$ cat config.mk
export PLATFORM = asap7
export DESIGN_NAME = ps_head_splitter
export DESIGN_NICKNAME = d
export VERILOG_FILES = /design/src/rtl/ps_head_splitter_pkg.sv /design/src/rtl/ds_alt_scfifo.sv /design/src/rtl/ps_alt_scfifo.sv /design/src/rtl/ps_head_capture.sv /design/src/rtl/ps_head_splitter.sv
export SDC_FILE = /design/constraint.sdc
export NUM_CORES = 1
export LEC_CHECK = 0
export BUFFER_PORTS_ARGS = -buffer_cell BUFx4_ASAP7_75t_R
export CELL_PAD_IN_SITES_DETAIL_PLACEMENT = 0
export CELL_PAD_IN_SITES_GLOBAL_PLACEMENT = 1
export CORE_MARGIN = 0.5
export CORE_UTILIZATION = 42
export CORNER = BC
export DETAILED_ROUTE_END_ITERATION = 10
export PLACE_DENSITY = 0.66
export SYNTH_ARGS = -nofsm -noshare
export SYNTH_HDL_FRONTEND = slang
export SYNTH_SLANG_ARGS = --single-unit
$ cat constraint.sdc
# times in ps, capacitances in fF
create_clock -name clk -period 710 [get_ports clk]
set_clock_uncertainty 15 [all_clocks]
set_input_delay 35.5 -clock clk [delete_from_list [all_inputs] [get_ports clk]]
set_output_delay 35.5 -clock clk [all_outputs]
set_load 0.5 [all_outputs]
$ cat src/rtl/ps_head_splitter_pkg.sv
// Shared helpers for the packet header splitter: index sizing and header-length saturation.
package ps_head_splitter_pkg;

    // The word index must be able to hold MAXLEN itself, where it saturates.
    function automatic int idx_width(input int maxlen);
        return $clog2(maxlen + 1);
    endfunction

    function automatic int sat_len(input int len, input int maxlen);
        return (len > maxlen - 1) ? maxlen - 1 : len;
    endfunction

endpackage

$ cat src/rtl/ds_alt_scfifo.sv
// Header-entry buffer: single-clock show-ahead FIFO built on the payload FIFO core.
module ds_alt_scfifo #(
    parameter int    WIDTH   = 8,
    parameter int    DEPTH   = 16,
    parameter string RAMTYPE = "AUTO"
) (
    input  logic             clk,
    input  logic             reset,
    input  logic             wr_en,
    input  logic [WIDTH-1:0] wr_dat,
    output logic             full,
    input  logic             rd_en,
    output logic [WIDTH-1:0] rd_dat,
    output logic             empty
);
    ps_alt_scfifo #(
        .WIDTH   (WIDTH),
        .DEPTH   (DEPTH),
        .RAMTYPE (RAMTYPE)
    ) u_core (
        .clk    (clk),
        .reset  (reset),
        .wr_en  (wr_en),
        .wr_dat (wr_dat),
        .full   (full),
        .rd_en  (rd_en),
        .rd_dat (rd_dat),
        .empty  (empty)
    );

endmodule

$ cat src/rtl/ps_alt_scfifo.sv
// Single-clock show-ahead FIFO: rd_dat always shows the oldest entry; full/empty come from an occupancy count.
module ps_alt_scfifo #(
    parameter int    WIDTH   = 8,
    parameter int    DEPTH   = 16,
    parameter string RAMTYPE = "AUTO"
) (
    input  logic             clk,
    input  logic             reset,
    input  logic             wr_en,
    input  logic [WIDTH-1:0] wr_dat,
    output logic             full,
    input  logic             rd_en,
    output logic [WIDTH-1:0] rd_dat,
    output logic             empty
);
    localparam int AW = (DEPTH > 1) ? $clog2(DEPTH) : 1;
    localparam int CW = $clog2(DEPTH + 1);

    logic [AW-1:0]    wr_ptr_q, wr_ptr_d, rd_ptr_q, rd_ptr_d;
    logic [CW-1:0]    cnt_q, cnt_d;
    logic [WIDTH-1:0] mem [DEPTH];
    logic             wr_ok, rd_ok;

    function automatic logic [AW-1:0] next_ptr(input logic [AW-1:0] p);
        return (p == AW'(DEPTH - 1)) ? '0 : p + 1'b1;
    endfunction

    assign full   = (cnt_q == CW'(DEPTH));
    assign empty  = (cnt_q == '0);
    assign wr_ok  = wr_en & ~full;
    assign rd_ok  = rd_en & ~empty;
    assign rd_dat = mem[rd_ptr_q];

    always_comb begin
        wr_ptr_d = wr_ok ? next_ptr(wr_ptr_q) : wr_ptr_q;
        rd_ptr_d = rd_ok ? next_ptr(rd_ptr_q) : rd_ptr_q;
        cnt_d    = cnt_q + CW'(wr_ok) - CW'(rd_ok);
    end

    always_ff @(posedge clk or posedge reset) begin
        if (reset) begin
            wr_ptr_q <= '0;
            rd_ptr_q <= '0;
            cnt_q    <= '0;
        end else begin
            wr_ptr_q <= wr_ptr_d;
            rd_ptr_q <= rd_ptr_d;
            cnt_q    <= cnt_d;
        end
    end

    generate
        if (RAMTYPE == "LOGIC") begin : g_flop_mem
            always_ff @(posedge clk or posedge reset) begin
                if (reset) begin
                    for (int i = 0; i < DEPTH; i++) mem[i] <= '0;
                end else if (wr_ok) begin
                    mem[wr_ptr_q] <= wr_dat;
                end
            end
        end else begin : g_ram_mem
            // NOTE: RAM storage has no reset port, so contents stay undefined after reset; only the pointers and count are cleared, and empty entries are never read as valid.
            always_ff @(posedge clk) begin
                if (wr_ok) mem[wr_ptr_q] <= wr_dat;
            end
        end
    endgenerate

endmodule

$ cat src/rtl/ps_head_capture.sv
// Per-packet word index, header-length latch and header accumulator; decides which accepted words go to each buffer.
// Header stripping is selected with the PS_HEAD_SPLITTER_STRIP_EN macro.
module ps_head_capture
    import ps_head_splitter_pkg::*;
#(
    parameter int WIDTH  = 8,
    parameter int MAXLEN = 8
) (
    input  logic                           clk,
    input  logic                           reset,
    input  logic [$clog2(MAXLEN)-1:0]      i_len,
    input  logic [WIDTH-1:0]               i_dat,
    input  logic                           i_xfer,
    input  logic                           i_eop,
    output logic                           pay_push,
    output logic                           hdr_push,
    output logic [MAXLEN-1:0][WIDTH-1:0]   hdr,
    output logic [$clog2(MAXLEN)-1:0]      len,
    output logic                           short,
    output logic                           drop
);
    localparam int LW = $clog2(MAXLEN);
    localparam int IW = idx_width(MAXLEN);

    logic [IW-1:0]                idx_q, idx_d, cur_len;
    logic [LW-1:0]                len_q, len_d;
    logic [MAXLEN-1:0][WIDTH-1:0] acc_q, acc_d;

    // On the first word the latch is not loaded yet, so the live i_len applies.
    assign cur_len = (idx_q == '0) ? IW'(sat_len(int'(i_len), MAXLEN)) : IW'(len_q);

    always_comb begin
        // NOTE: every signal gets a default before any condition, so no path leaves a value unassigned and no latch is inferred.
        hdr   = acc_q;
        idx_d = idx_q;
        len_d = len_q;
        if (i_xfer && idx_q <= cur_len) hdr[idx_q[LW-1:0]] = i_dat;
        acc_d = (i_xfer && i_eop) ? '0 : hdr;
        if (i_xfer) begin
            if (idx_q == '0) len_d = cur_len[LW-1:0];
            if (i_eop) idx_d = '0;
            else if (idx_q != IW'(MAXLEN)) idx_d = idx_q + 1'b1;
        end
    end

    always_ff @(posedge clk or posedge reset) begin
        // NOTE: state registers use non-blocking assignments so every flop samples its pre-edge inputs.
        if (reset) begin
            idx_q <= '0;
            len_q <= '0;
            acc_q <= '0;
        end else begin
            idx_q <= idx_d;
            len_q <= len_d;
            acc_q <= acc_d;
        end
    end

`ifdef PS_HEAD_SPLITTER_STRIP_EN
    logic done_q, done_d, drop_q, drop_d;

    // The index saturates, so a done flag keeps the header push to one per packet.
    always_comb begin
        pay_push = i_xfer && (idx_q > cur_len);
        hdr_push = pay_push && !done_q;
        len      = cur_len[LW-1:0];
        short    = 1'b0;
        done_d   = done_q;
        if (i_xfer) done_d = i_eop ? 1'b0 : (done_q | hdr_push);
        drop_d   = i_xfer && i_eop && (idx_q <= cur_len);
    end

    always_ff @(posedge clk or posedge reset) begin
        if (reset) begin
            done_q <= 1'b0;
            drop_q <= 1'b0;
        end else begin
            done_q <= done_d;
            drop_q <= drop_d;
        end
    end

    assign drop = drop_q;
`else
    // A short packet pushes at its eop; the captured length is then the index reached.
    always_comb begin
        pay_push = i_xfer;
        short    = (idx_q < cur_len);
        hdr_push = i_xfer && ((idx_q == cur_len) || (i_eop && short));
        len      = idx_q[LW-1:0];
        drop     = 1'b0;
    end
`endif

endmodule

$ cat src/rtl/ps_head_splitter.sv
// Packet header extractor: captures the first i_len+1 words of each packet and presents them beside every forwarded word.
// Defining PS_HEAD_SPLITTER_STRIP_EN removes header words from the forwarded stream.
module ps_head_splitter
    import ps_head_splitter_pkg::*;
#(
    parameter int    WIDTH   = 8,
    parameter int    MAXLEN  = 8,
    parameter int    DEPTH   = 16,
    parameter string RAMTYPE = "AUTO"
) (
    input  logic                         reset,
    input  logic                         clk,
    input  logic [$clog2(MAXLEN)-1:0]    i_len,
    input  logic [WIDTH-1:0]             i_dat,
    input  logic                         i_val,
    input  logic                         i_eop,
    output logic                         i_rdy,
    output logic [MAXLEN-1:0][WIDTH-1:0] o_hdr,
    output logic [$clog2(MAXLEN)-1:0]    o_len,
    output logic                         o_short,
    output logic                         o_drop,
    output logic [WIDTH-1:0]             o_dat,
    output logic                         o_val,
    output logic                         o_eop,
    input  logic                         o_rdy
);
    localparam int LW = $clog2(MAXLEN);

    typedef struct packed {
        logic [MAXLEN-1:0][WIDTH-1:0] hdr;
        logic [LW-1:0]                len;
        logic                         short;
    } hdr_entry_t;

    typedef struct packed {
        logic             eop;
        logic [WIDTH-1:0] dat;
    } pay_word_t;

    logic                         in_xfer, out_xfer;
    logic                         pay_push, hdr_push;
    logic                         pay_full, pay_empty, hdr_full, hdr_empty;
    logic [MAXLEN-1:0][WIDTH-1:0] cap_hdr;
    logic [LW-1:0]                cap_len;
    logic                         cap_short;
    hdr_entry_t                   cap_entry, hdr_head;
    pay_word_t                    pay_in, pay_head;

    assign i_rdy    = ~reset & ~pay_full & ~hdr_full;
    assign in_xfer  = i_val & i_rdy;
    assign o_val    = ~pay_empty & ~hdr_empty;
    assign out_xfer = o_val & o_rdy;

    assign cap_entry = '{hdr: cap_hdr, len: cap_len, short: cap_short};
    assign pay_in    = '{eop: i_eop, dat: i_dat};

    ps_head_capture #(
        .WIDTH  (WIDTH),
        .MAXLEN (MAXLEN)
    ) u_capture (
        .clk      (clk),
        .reset    (reset),
        .i_len    (i_len),
        .i_dat    (i_dat),
        .i_xfer   (in_xfer),
        .i_eop    (i_eop),
        .pay_push (pay_push),
        .hdr_push (hdr_push),
        .hdr      (cap_hdr),
        .len      (cap_len),
        .short    (cap_short),
        .drop     (o_drop)
    );

    ps_alt_scfifo #(
        .WIDTH   ($bits(pay_word_t)),
        .DEPTH   (DEPTH),
        .RAMTYPE (RAMTYPE)
    ) u_pay_fifo (
        .clk    (clk),
        .reset  (reset),
        .wr_en  (pay_push),
        .wr_dat (pay_in),
        .full   (pay_full),
        .rd_en  (out_xfer),
        .rd_dat (pay_head),
        .empty  (pay_empty)
    );

    // The header entry retires with the last word of its packet.
    ds_alt_scfifo #(
        .WIDTH   ($bits(hdr_entry_t)),
        .DEPTH   (DEPTH),
        .RAMTYPE (RAMTYPE)
    ) u_hdr_fifo (
        .clk    (clk),
        .reset  (reset),
        .wr_en  (hdr_push),
        .wr_dat (cap_entry),
        .full   (hdr_full),
        .rd_en  (out_xfer & pay_head.eop),
        .rd_dat (hdr_head),
        .empty  (hdr_empty)
    );

    // Empty buffers may hold stale or undefined entries, so outputs read zero until valid.
    assign o_hdr = hdr_empty ? '0 : hdr_head.hdr;
    assign o_len = hdr_empty ? '0 : hdr_head.len;
    assign o_dat = pay_empty ? '0 : pay_head.dat;
    assign o_eop = pay_empty ? 1'b0 : pay_head.eop;
`ifdef PS_HEAD_SPLITTER_STRIP_EN
    assign o_short = 1'b0;
`else
    assign o_short = hdr_empty ? 1'b0 : hdr_head.short;
`endif

endmodule

=== Word-level counts from Yosys, hierarchy flattened ===
Memory sizes are Yosys's and may differ from the RTL's.
Cells that the tools add are included.

* Bits in registers: 97
* Memory bits (writable): 1232
* Bits of input ports: 16
* Output and inout bits: 80
* Word-level logic and storage cells: 87
* Memories: 2

* Add/sub/neg operators: 9
* Order comparisons: 4
* Eq/ne operators: 8
* Multiplexer cells: 21
* Bitwise operators: 15
* Reductions and logical operators: 12

{| class="wikitable"
|+ Memory list
! memory !! depth !! width !! rd ports !! clocked after Yosys merged registers in !! wr ports !! RTL line !! text
|-
| u_hdr_fifo.u_core.mem || 16 || 68 || 1 || 0 || 1 || ps_alt_scfifo.sv:21 || <nowiki>logic [WIDTH-1:0] mem [DEPTH];</nowiki>
|-
| u_pay_fifo.mem || 16 || 9 || 1 || 0 || 1 || ps_alt_scfifo.sv:21 ||
|}

{| class="wikitable"
|+ Operator list
! cell !! count
|-
| $mux W64 || 3
|-
| $bwmux W64 || 1
|-
| $demux W8 S3 || 1
|-
| $mux W4 || 6
|-
| $add A4 B1 Y4 const B || 5
|-
| $eq A4 B4 Y1 const B || 4
|-
| $mux W8 || 2
|-
| $add A5 B1 Y5 || 2
|-
| $and A1 B1 Y1 || 10
|-
| $eq A5 B5 Y1 const B || 2
|-
| $logic_not A5 Y1 || 2
|-
| $sub A5 B1 Y5 || 2
|-
| $mux W1 || 6
|-
| $mux W3 || 2
|-
| $logic_and A1 B1 Y1 || 5
|-
| $not A1 Y1 || 5
|-
| $eq A4 B4 Y1 || 1
|-
| $le A4 B4 Y1 || 1
|-
| $logic_not A4 Y1 || 1
|-
| $lt A3 B4 Y1 const B || 1
|-
| $lt A4 B4 Y1 || 1
|-
| $ne A4 B4 Y1 const B || 1
|-
| $reduce_and A2 Y1 || 2
|-
| $ge A3 B1 Y1 const B || 1
|-
| other kinds (2) || 2
|}

=== Logic depth before layout (Yosys ltp) ===
Gate-level depths: netlist of the first run.

* Depth in word-level cells: 9
* Gate-level depth with buffers: 15

=== By module ===
From an unflattened synthesis of the first run, not the netlist that was laid out.

* Cell total of the unflattened synthesis: 7566
* Area, all modules: 938.850 um2

{| class="wikitable"
|+ Modules (own cells, without submodules)
! module !! times used !! cells each !! area an instance (um2)
|-
| ps_alt_scfifo at u_hdr_fifo.u_core || 1 || 6112 || 758.627
|-
| ps_alt_scfifo at u_pay_fifo || 1 || 933 || 111.289
|-
| ps_head_capture || 1 || 430 || 59.253
|-
| ps_head_splitter || 1 || 91 || 9.681
|}

=== Worst setup path after synthesis of the first run ===
No wires, ideal clock.

* Path type: register to register
* From: register u_hdr_fifo.u_core.cnt_q[1]
* To: register u_hdr_fifo.u_core.cnt_q[4]
* Library setup time: 14.7 ps
* Data arrival time: 341.9 ps
* Data required time: 680.3 ps
* Path slack: 338.4 ps
* Cell stages (with the launch flop): 15
* Path buffers: 2
* Period minus slack after synthesis: 371.6 ps
* Cell sequence: DFFASRHQNx1 > AND4x1 > AOI221x1 > AND2x4 > OA211x2 > BUFx6f > NAND2x2 > BUFx6f > XOR2x2 > NOR2x1 > FAx1 > AND4x1 > INVx1 > AND2x2 > XNOR2x2

* Longest elaborated chain between the ends: 8

{| class="wikitable"
|+ Ends and longest elaborated chain
! what !! RTL line !! text
|-
| start: declaration || ps_alt_scfifo.sv:20 || <nowiki>logic [CW-1:0] cnt_q, cnt_d;</nowiki>
|-
| start signal: assignment || ps_alt_scfifo.sv:48 || <nowiki>cnt_q <= cnt_d;</nowiki>
|-
| $eq A5 B5 Y1 || ps_alt_scfifo.sv:28 || <nowiki>assign full = (cnt_q == CW'(DEPTH));</nowiki>
|-
| $not A1 Y1 || ps_head_splitter.sv:49 || <nowiki>assign i_rdy = ~reset & ~pay_full & ~hdr_full;</nowiki>
|-
| $and A1 B1 Y1 || ps_head_splitter.sv:49 ||
|-
| net i_rdy || ps_head_splitter.sv:17 || <nowiki>output logic i_rdy,</nowiki>
|-
| $and A1 B1 Y1 || ps_head_splitter.sv:50 || <nowiki>assign in_xfer = i_val & i_rdy;</nowiki>
|-
| $logic_and A1 B1 Y1 || ps_head_capture.sv:89 || <nowiki>hdr_push = i_xfer && ((idx_q == cur_len) || (i_eop && short));</nowiki>
|-
| $and A1 B1 Y1 || ps_alt_scfifo.sv:30 || <nowiki>assign wr_ok = wr_en & ~full;</nowiki>
|-
| $add A5 B1 Y5 || ps_alt_scfifo.sv:37 || <nowiki>cnt_d = cnt_q + CW'(wr_ok) - CW'(rd_ok);</nowiki>
|-
| $sub A5 B1 Y5 || ps_alt_scfifo.sv:37 ||
|-
| net u_hdr_fifo.u_core.cnt_d[4] || ps_alt_scfifo.sv:20 ||
|}

The timed path passes the listed nets, and every way through them passes these cells.
A chain may end at the register's enable or synchronous reset.

==> results of run 1 <==
-- layout make-up --
type | instances | area (um^2) | share of cell area [%]
Timing Repair Buffer | 231 | 23.8 | 2.51
Sequential cell | 1329 | 396 | 41.8
Inverter | 377 | 16.6 | 1.75
Clock inverter | 9 | 0.904 | 0.0955
Tap cell | 433 | 12.6 | 1.33
Tie cell | 98 | 4.29 | 0.453
Multi-Input combinational cell | 4666 | 453 | 47.9
Clock buffer | 125 | 39.4 | 4.16
-- cells by family after synthesis --
family / count (synthesis)
XOR/XNOR: 22
flip-flops: 1329
AO/OA/AOI/OAI: 2502
other: 2
adder cells (fa/ha/maj): 3
buffers and inverters: 1034
AND/OR/NAND/NOR: 2139
-- sequential cells by signal, indices dropped and copies added (netlist names) --
register and count:
u_hdr_fifo.u_core.mem 1088, u_pay_fifo.mem 144, u_capture.acc_q 64, u_hdr_fifo.u_core.cnt_q 5, u_pay_fifo.cnt_q 5, u_capture.idx_q 4
u_hdr_fifo.u_core.rd_ptr_q 4, u_hdr_fifo.u_core.wr_ptr_q 4, u_pay_fifo.rd_ptr_q 4, u_pay_fifo.wr_ptr_q 4, u_capture.len_q 3
-- power groups by stage --
stage	combinational [uW]	clock (uW)	sequential [uW]
floorplan	6460	0	6020
detailed placement	7390	0	6180
global route	7800	2790	6150
global placement	7460	0	6190
CTS	7440	2710	6090
finish	7470	2680	6080
-- worst max path at each step --
stage,startpoint,to,slack (ps),cells past startpoint
floorplan,u_hdr_fifo.u_core.cnt_q[1]$_DFF_PP0_,u_hdr_fifo.u_core.cnt_q[4]$_DFF_PP0_,338,14
global placement,u_capture.idx_q[0]$_DFFE_PP0P_,u_hdr_fifo.u_core.mem[8][21]$_DFFE_PP_,218,9
detailed placement,u_capture.idx_q[0]$_DFFE_PP0P_,u_hdr_fifo.u_core.mem[11][26]$_DFFE_PP_,213,9
CTS,u_hdr_fifo.u_core.rd_ptr_q[3]$_DFFE_PP0P_,o_hdr[41],146,5
global route,u_hdr_fifo.u_core.rd_ptr_q[0]$_DFFE_PP0P_,o_hdr[49],98,9
finish,u_hdr_fifo.u_core.rd_ptr_q[0]$_DFFE_PP0P_,o_hdr[49],59,9
-- per-stage QoR --
step | hold slack (ps) | area, um^2 | setup slack [ps] | instances | total power [uW]
after floorplan | 23.4 | 924 | 338 | 7127 | 12500
final | 15.7 | 947 | 58.8 | 7268 | 16200
after global routing | 9.12 | 947 | 98.4 | 7268 | 16700
after global placement | 28.7 | 903 | 218 | 7090 | 13600
after CTS | 0.559 | 947 | 146 | 7268 | 16200
after detailed placement | 28.6 | 903 | 213 | 7091 | 13600
-- cell usage in the layout, fill, tap and decap left out, drive strengths merged, types with 2 or more instances in the layout --
cell / instances
OR3: 124
OA21: 1362
NOR2: 92
AO21: 443
AO22: 2
XNOR2: 18
AND3: 18
AOI221: 2
AO31: 3
AND5: 4
BUF: 356
OAI21: 197
OR2: 30
OR5: 8
AO32: 2
TIEHI: 97
FA: 2
DFFHQN: 1232
NAND3: 2
AND2: 363
AOI211: 2
AO221: 2
NAND2: 1479
DFFASRHQN: 97
OA211: 485
INV: 386
AND4: 8
XOR2: 4
OR4: 11
-- worst register-to-register path: cells and delay by family, from the launching register on --
| family | cells | stage delay [ps] |
|---|---|---|
| AOI/OAI and AO/OA | 2 | 48 |
| adders and majority gates | 1 | 20 |
| buffers and inverters | 2 | 130 |
| DFF | 1 | 77 |
| and+or+nand+nor | 4 | 217 |
-- timing repair --
item,4_1_cts,5_1_grt
hold buffers,43,0
endpoints found under the hold margin,206,0
setup buffers,0,0
-- cells in the mapped netlist, drive strengths merged, types with 8 or more instances --
library cell  count
OR2              30
OR5               8
AND4              8
AO21            443
BUF             657
NAND2          1479
OAI21           197
DFFHQN         1232
AND2            363
OR3             124
OA21           1362
NOR2             92
OR4              11
AND3             18
DFFASRHQN        97
XNOR2            18
OA211           485
INV             377
-- layer usage --
layer / GRT usage [%] / routed length (um) / part of all wire, % / vias up
M7: 0 / 0 / 0 / -
M6: 0 / 0 / 0 / 0
M5: 1.24 / 253 / 1.2 / 0
M4: 1.40 / 1220 / 5.6 / 200
M3: 23.3 / 10700 / 49 / 2304
M2: 28.4 / 9610 / 44 / 35400
M1: - / - / - / 22700
==> flow_summary.toml, run 1 <==
[drt]
detailroute.via_count = 60600
detail_route.wl_per_cell_um = 3.00
number_of_iterations_in_the_first_detailed_routing_pass = 4
drc = 0
routed_via_density = 8.34
wirelength_mm = 21.8
iteration_0_drc_markers = 1145
postRouteAntennaNets = 0

[yosys]
synth.yosys.warnings = 1
main_combinational_cell_family_by_area_after_synthesis = "compound AO/OA/AOI/OAI gates"
syn-cell-area_um2 = 920
postSynth.asyncResetShare_pct = 7.30
post_synth_top_area_cell = "DFFHQNx1"
synth.avg_cell_area_um2 = 0.131
synth-xor-area-share_pct = 0.384
synth-simple-area-share_pct = 20.5
synthFlopType = "DFFHQNx1"
postSynthCellCount = 7031
synth_fa_ha_area_share_pct = 0.0587
yosysUniqueCellTypes = 43
yosys-top-cells-area = "DFFHQNx1 (39%), OA21x2 (15%), NAND2x1 (14%)"
synth_largest_type_area_fraction_pct = 39.1
synth_compound_gate_area_share_pct = 28.3
yosys_register_bits = 1329
yosysSeqAreaShare_pct = 43.1

[floorplanning]
placement_rows = 173
die_w_um = 47.8
die_height_um = 47.8
total_die_area_um2 = 2280
fp.coreArea_um2 = 2180
top_level_port_count = 96
initial_core_util_pct = 42.1

[place]
dpl.hpwl_mm = 11.7
finalWeightedCongestion = 0.532
port_buffers = 94

[setup_path]
r2r_cells = 9
list_of_cells_traversed_by_the_critical_path = "BUFx6f, BUFx6f, AND2x2, AO21x1, OA21x2, OAI21x1, OA211x2, OA21x2, BUFx4"
worst_path_max_delay_cell = "AND2x2"
cp_slowest_stage_delay_ps = 65
worstSetupStartpointType = "flip-flop"
ff2ff_setup_slack_ps = 195
worst-endpoint-arrival_ps = 601
critPathTopFamily = "buffers and inverters"
worst_r2r_endpoint = "u_hdr_fifo.u_core.mem[11][47]$_DFFE_PP_"
worstSetupEndpointType = "output port"
worstPathRequired_ps = 660
critical_path_peak_fanout = 127
worstReg2RegStart = "u_capture.idx_q[0]$_DFFE_PP0P_"
setup.worst_path.class = "flip-flop to output port"
critical_path.n_buffers_inverters = 3

[power_and_ir_drop]
p_seq_share_pct = 37.4
combPwrFrac_pct = 46.0
static_leakage_uw = 0.616
power.switching_uw = 5170
vdd_ir_drop_max_mv = 8.71
power_switching_share_pct = 31.8
power-per-cell-area_nw_per_um2 = 17200
total_internal_power_uw = 11100
clockPowerShare_pct = 16.5

[global_routing]
global_route.usage.total_pct = 11.2
overflow_left_after_global_routing = 0
via_count_of_the_first_global_routing_pass = 52500
wire_length_of_the_first_global_routing_pass_mm = 31.9
grt_max_degree = 131

[layout]
drive_above_1_share_pct = 39.6
finalNetCount = 6794
antenna_cells_inserted = 0
layout.core_utilization_pct = 43.4
fillCellCount = 10600
syn2layout_area_growth_pct = 2.96

[timing]
max_slew_margin_pct = -27.0
achievable-frequency_ghz = 1.54
final_hold_viol_count = 0
fin_crit_sh_pct = 91.7
tightestPinTransition_ps = 406
timing.final.max_slew_violations = 128
final_setup_violation_count = 0
totalNegativeSetupSlack_ps = 0
period_minus_slack_ps = 651
grt_setup_unrepaired = "no"

[job]
max_cap_violations = 0

[run_status]
outcome = "finished, violations left"
violations = "max-slew violations"

[clock_network]
cts_buffers = 73
cts_resized = 0
clock_sink_count = 1329
path_clk_slew_ps = 14
cts.root.buffer_cell = "BUFx16f"
clk-insertion-delay-late_ps = 81
number_of_h_tree_levels = 3
clock_tree_from_tritoncts = "built"
cts_max_path_buffers = 3

[hold_path]
min_to = "u_capture.len_q[1]$_DFFE_PP0P_"
hold_path_startpoint = "i_len[1]"
hold_path_class = "primary input to flip-flop"
min_path_cells = 6
Power figures use the tool's default switching activity.
==> run 2: changes to the inputs <==
- CORE_ASPECT_RATIO: not set -> 1.25
==> flow_summary.toml, run 2 (synthesis results as in run 1) <==
[place]
finalWeightedCongestion = 0.536
dpl.hpwl_mm = 11.8
port_buffers = 94

[run_status]
violations = "max-slew violations"
outcome = "finished, violations left"

[setup_path]
worstPathRequired_ps = 660
worst_path_max_delay_cell = "OA211x2"
worst-endpoint-arrival_ps = 487
worstReg2RegStart = "u_capture.idx_q[0]$_DFFE_PP0P_"
r2r_cells = 9
cp_slowest_stage_delay_ps = 73
critical_path_peak_fanout = 109
setup.worst_path.class = "flip-flop to output port"
worstSetupStartpointType = "flip-flop"
list_of_cells_traversed_by_the_critical_path = "BUFx6f, BUFx6f, OA211x2, OR3x1, OA211x2, OA21x2, BUFx4"
worst_r2r_endpoint = "u_hdr_fifo.u_core.mem[14][51]$_DFFE_PP_"
ff2ff_setup_slack_ps = 202
worstSetupEndpointType = "output port"

[drt]
drc = 0
postRouteAntennaNets = 0
detailroute.via_count = 60800
dr_wl_m3_mm = 11.2
detail_route.wl_per_cell_um = 3.01
iteration_0_drc_markers = 1114
wirelength_mm = 22.1
number_of_iterations_in_the_first_detailed_routing_pass = 4
wirelength_m2_mm = 9.36
m4_wirelength_mm = 1.28
routed_via_density = 8.30

[timing]
max_slew_margin_pct = -0.907
final_hold_viol_count = 0
grt_setup_unrepaired = "no"
final_setup_violation_count = 0
achievable-frequency_ghz = 1.86
timing.final.max_slew_violations = 6
fin_crit_sh_pct = 75.7
period_minus_slack_ps = 538
tightestPinTransition_ps = 323
totalNegativeSetupSlack_ps = 0

[layout]
antenna_cells_inserted = 0
mostFrequentLayoutCell = "NAND2x1"
layout.cells.most_common_list = "NAND2x1 (1,474), OA21x2 (1,362), DFFHQNx1 (1,232), OA211x2 (485), AO21x1 (395)"
drive_above_1_share_pct = 39.6
largest_register_ffs = 1088
largest_register = "u_hdr_fifo.u_core.mem"
finalNetCount = 6802
seqCellArea_um2 = 396
fillCellCount = 10700
multi_input_area_um2 = 453
largestRegisters = "u_hdr_fifo.u_core.mem (1088), u_pay_fifo.mem (144), u_capture.acc_q (64)"
layout.core_utilization_pct = 43.5
syn2layout_area_growth_pct = 3.06

[floorplanning]
die_height_um = 53.3
fp.coreArea_um2 = 2180
total_die_area_um2 = 2280
top_level_port_count = 96
placement_rows = 193
initial_core_util_pct = 42.2
die_w_um = 42.9

[global_routing]
overflow_left_after_global_routing = 0
wire_length_of_the_first_global_routing_pass_mm = 32.2
via_count_of_the_first_global_routing_pass = 52800
global_route.usage.total_pct = 11.3
grt_max_degree = 122

[power_and_ir_drop]
vdd_ir_drop_max_mv = 6.34
clockPowerShare_pct = 16.2
static_leakage_uw = 0.615
p_seq_share_pct = 37.5
power.switching_uw = 5180
combPwrFrac_pct = 46.4
power-per-cell-area_nw_per_um2 = 17000
total_internal_power_uw = 10900
power_switching_share_pct = 32.1

[clock_network]
path_clk_slew_ps = 14
cts_buffers = 69
clock_sink_count = 1329
cts.root.buffer_cell = "BUFx16f"
clock_tree_from_tritoncts = "built"
cts_resized = 0
cts_max_path_buffers = 3
clk-insertion-delay-late_ps = 80
number_of_h_tree_levels = 3

[hold_path]
min_to = "u_pay_fifo.mem[8][1]$_DFFE_PP_"
min_path_cells = 3
hold_path_startpoint = "i_dat[1]"
hold_path_class = "primary input to flip-flop"

[job]
max_cap_violations = 0
run 2: cell types whose count changed in the layout (fill, tap and decap cells not counted), sizes merged:
| cell | delta |
|---|---|
| INV | +9 |
| CKINVDC | +1 |
| BUF | -7 |
run 2: what timing repair did:
item / 4_1_cts / 5_1_grt
hold endpoints to repair: 186 / 0
hold buffers: 48 / 0
endpoints found under the setup margin: 0 / 0
setup buffers: 0 / 0
run 2: critical path, delay by kind of cell (launching register included):
| kind | cells | cell delay [ps] |
|---|---|---|
| compound gates | 3 | 121 |
| buf+inv | 3 | 102 |
| flops | 1 | 51 |
| simple gates | 1 | 21 |
run 2: power groups by stage:
stage	combinational (uW)	clock, uW	sequential [uW]
floorplan	6460	0	6020
global route	7810	2710	6120
CTS	7460	2630	6050
global placement	7400	0	6150
finish	7470	2610	6050
detailed placement	7420	0	6150
run 2: worst max path at each step:
stage                                                    startpoint                                       to
after global routing      u_hdr_fifo.u_core.rd_ptr_q[1]$_DFFE_PP0P_                                o_hdr[46]
after CTS                 u_hdr_fifo.u_core.rd_ptr_q[1]$_DFFE_PP0P_                                o_hdr[37]
final                     u_hdr_fifo.u_core.rd_ptr_q[1]$_DFFE_PP0P_                                o_hdr[46]
after detailed placement             u_capture.idx_q[0]$_DFFE_PP0P_  u_hdr_fifo.u_core.mem[11][62]$_DFFE_PP_
after floorplan                u_hdr_fifo.u_core.cnt_q[1]$_DFF_PP0_     u_hdr_fifo.u_core.cnt_q[4]$_DFF_PP0_
after global placement               u_capture.idx_q[0]$_DFFE_PP0P_  u_hdr_fifo.u_core.mem[14][46]$_DFFE_PP_
run 2: final cells by class:
cell class	count	area share, %
Timing Repair Buffer	243	2.62
Tie cell	98	0.452
Clock buffer	106	3.87
Tap cell	483	1.49
Inverter	377	1.75
Clock inverter	19	0.222
Multi-Input combinational cell	4666	47.8
Sequential cell	1329	41.8
run 2: per-layer routing:
metal / share of wire [%] / track usage [%]
M2: 42 / 27.8
M3: 51 / 24.3
M4: 5.8 / 1.36
M5: 1.2 / 1.32
M6: 0 / 0
M7: 0 / 0
run 2: through the flow:
stage                     setup WS (ps)  total power (uW)  area [um^2]  hold slack [ps]  std cells
final                               172             16100          948             16.9       7321
after global routing                159             16600          948             7.88       7321
after CTS                           187             16100          948             1.12       7321
after detailed placement            218             13600          905             28.6       7148
after global placement              218             13500          905             28.7       7147
after floorplan                     338             12500          924             23.4       7127
==> run 3: changes to the inputs <==
- PLACE_DENSITY: 0.66 -> 0.68
- clock period: 710 -> 490 ps (I/O delays scaled with it)
==> flow_summary.toml, run 3 (synthesis results as in run 1) <==
[timing]
achievable-frequency_ghz = 2.24
grt_setup_unrepaired = "no"
final_setup_violation_count = 0
max_slew_margin_pct = 21.0
final_hold_viol_count = 0
fin_crit_sh_pct = 91.1
worst_slack_ps = 43.5
period_minus_slack_ps = 447
totalNegativeSetupSlack_ps = 0
tightestPinTransition_ps = 253
timing.final.max_slew_violations = 0

[drt]
wirelength_mm = 21.9
number_of_iterations_in_the_first_detailed_routing_pass = 4
drc = 0
postRouteAntennaNets = 0
iteration_0_drc_markers = 1115
detailroute.via_count = 60900
detail_route.wl_per_cell_um = 2.95
routed_via_density = 8.22

[power_and_ir_drop]
static_leakage_uw = 0.628
power-per-cell-area_nw_per_um2 = 24300
vdd_ir_drop_max_mv = 7.42

[setup_path]
worst_path_most_repeated_cell = "OA21x2"
worst-endpoint-arrival_ps = 407
cp_slowest_stage_delay_ps = 58
worst_path_max_delay_cell = "DFFASRHQNx1"
worstSetupEndpointType = "output port"
worstSetupStartpointType = "flip-flop"
critical_path_peak_fanout = 80
critPathTopFamily = "buffers and inverters"
worstPathRequired_ps = 451
list_of_cells_traversed_by_the_critical_path = "BUFx3, BUFx6f, AND2x2, AO21x1, OA21x2, OAI21x1, OA211x2, OA21x2, BUFx4"
setup.worst_path.class = "flip-flop to output port"
critical_path.n_buffers_inverters = 3

[hold_path]
hold_path_class = "primary input to flip-flop"

[floorplanning]
placement_rows = 193
initial_core_util_pct = 42.2
top_level_port_count = 96
fp.coreArea_um2 = 2180
die_height_um = 53.3
die_w_um = 42.9
total_die_area_um2 = 2280

[place]
finalWeightedCongestion = 0.543
port_buffers = 94
dpl.hpwl_mm = 12.5
post-place-ws_ps = 79.9

[run_status]
outcome = "complete, no violations"

[global_routing]
globalRoutem3Util_pct = 24.2
m4_global_route_usage_pct = 1.33
busiest_layer = "M2"
wire_length_of_the_first_global_routing_pass_mm = 32.0
gr-usage-m2_pct = 27.4
grt_max_degree = 95
overflow_left_after_global_routing = 0
global_route.usage.total_pct = 11.2
via_count_of_the_first_global_routing_pass = 53200

[clock_network]
cts_resized = 0
number_of_h_tree_levels = 3
cts.root.buffer_cell = "BUFx16f"
cts_max_path_buffers = 3
clk-insertion-delay-late_ps = 80
cts_buffers = 68
path_clk_slew_ps = 16
clock_tree_from_tritoncts = "built"
clock_sink_count = 1329

[layout]
drive_above_1_share_pct = 40.5
largest_register = "u_hdr_fifo.u_core.mem"
finalNetCount = 6894
syn2layout_area_growth_pct = 3.91
largest_register_ffs = 1088
antenna_cells_inserted = 0
fillCellCount = 10700
layout.cells.most_common_list = "NAND2x1 (1,474), OA21x2 (1,362), DFFHQNx1 (1,232), OA211x2 (485), AO21x1 (395)"
largestRegisters = "u_hdr_fifo.u_core.mem (1088), u_pay_fifo.mem (144), u_capture.acc_q (64)"
mostFrequentLayoutCell = "NAND2x1"

[job]
max_cap_violations = 0
==> run 3: repair_timing <==
item | CTS | global route
setup buffers | 0 | 0
hold buffers | 49 | 0
endpoints found under the hold margin | 211 | 0
==> run 3: path summary, 6_finish.rpt <==
kind                            slack, ps                                      end                                      start  depth (start not counted)
worst max-delay path                   43                                o_hdr[44]  u_hdr_fifo.u_core.rd_ptr_q[0]$_DFFE_PP0P_                          9
worst min-delay path                   16           u_capture.len_q[1]$_DFFE_PP0P_                                   i_len[1]                          7
worst min register to register         29  u_hdr_fifo.u_core.mem[12][44]$_DFFE_PP_    u_hdr_fifo.u_core.mem[12][44]$_DFFE_PP_                          2
min in group asynchronous              22           u_capture.len_q[1]$_DFFE_PP0P_                                      reset                          5
max in group asynchronous             335            u_capture.acc_q[46]$_DFF_PP0_                                      reset                          6
worst max register to register         76   u_hdr_fifo.u_core.mem[5][28]$_DFFE_PP_             u_capture.idx_q[1]$_DFFE_PP0P_                          9
==> run 3: area by class of cell <==
type	instances	area [um^2]	area share, %
Clock buffer	108	35.1	3.68
Multi-Input combinational cell	4666	453	47.4
Clock inverter	18	2.26	0.237
Timing Repair Buffer	336	33.9	3.55
Inverter	377	16.6	1.74
Tap cell	483	14.1	1.47
Sequential cell	1329	396	41.4
Tie cell	98	4.29	0.449
==> run 3: where the power goes <==
| part | leakage, uW | total, uW | switching [uW] | internal (uW) |
|---|---|---|---|---|
| registers | 0.180 | 8740 | 1330 | 7400 |
| logic | 0.411 | 10800 | 4660 | 6170 |
| clock network | 0.0371 | 3660 | 1530 | 2130 |
| total | 0.628 | 23200 | 7520 | 15700 |
==> run 3: worst register-to-register path, delay by kind of cell (launching register included) <==
kind	cells	stage delay, ps
and+or+nand+nor	5	200
DFF	1	80
AOI/OAI and AO/OA	3	68
buffers and inverters	1	41
==> run 3: stage by stage <==
| stage | hold slack [ps] | power [uW] | cells | area [um^2] | utilization (%) |
|---|---|---|---|---|---|
| 3_5_place_dp | 28.6 | 19700 | 7240 | 915 | 42.0 |
| 3_3_place_gp | 28.7 | 19600 | 7240 | 915 | 42.0 |
| 5_1_grt | 10.2 | 23900 | 7415 | 955 | 43.9 |
| 2_1_floorplan | 12.4 | 18100 | 7127 | 924 | - |
| 4_1_cts | 2.74 | 23300 | 7415 | 955 | 43.9 |
| 6_report | 15.6 | 23200 | 7415 | 955 | 43.9 |
==> run 3: metal layers <==
| metal | vias up | wire [um] | part of all wire, % |
|---|---|---|---|
| M1 | 22900 | - | - |
| M2 | 35400 | 9230 | 42 |
| M3 | 2410 | 11100 | 51 |
| M4 | 216 | 1260 | 5.8 |
| M5 | 0 | 261 | 1.2 |
| M6 | 0 | 0 | 0 |
| M7 | - | 0 | 0 |
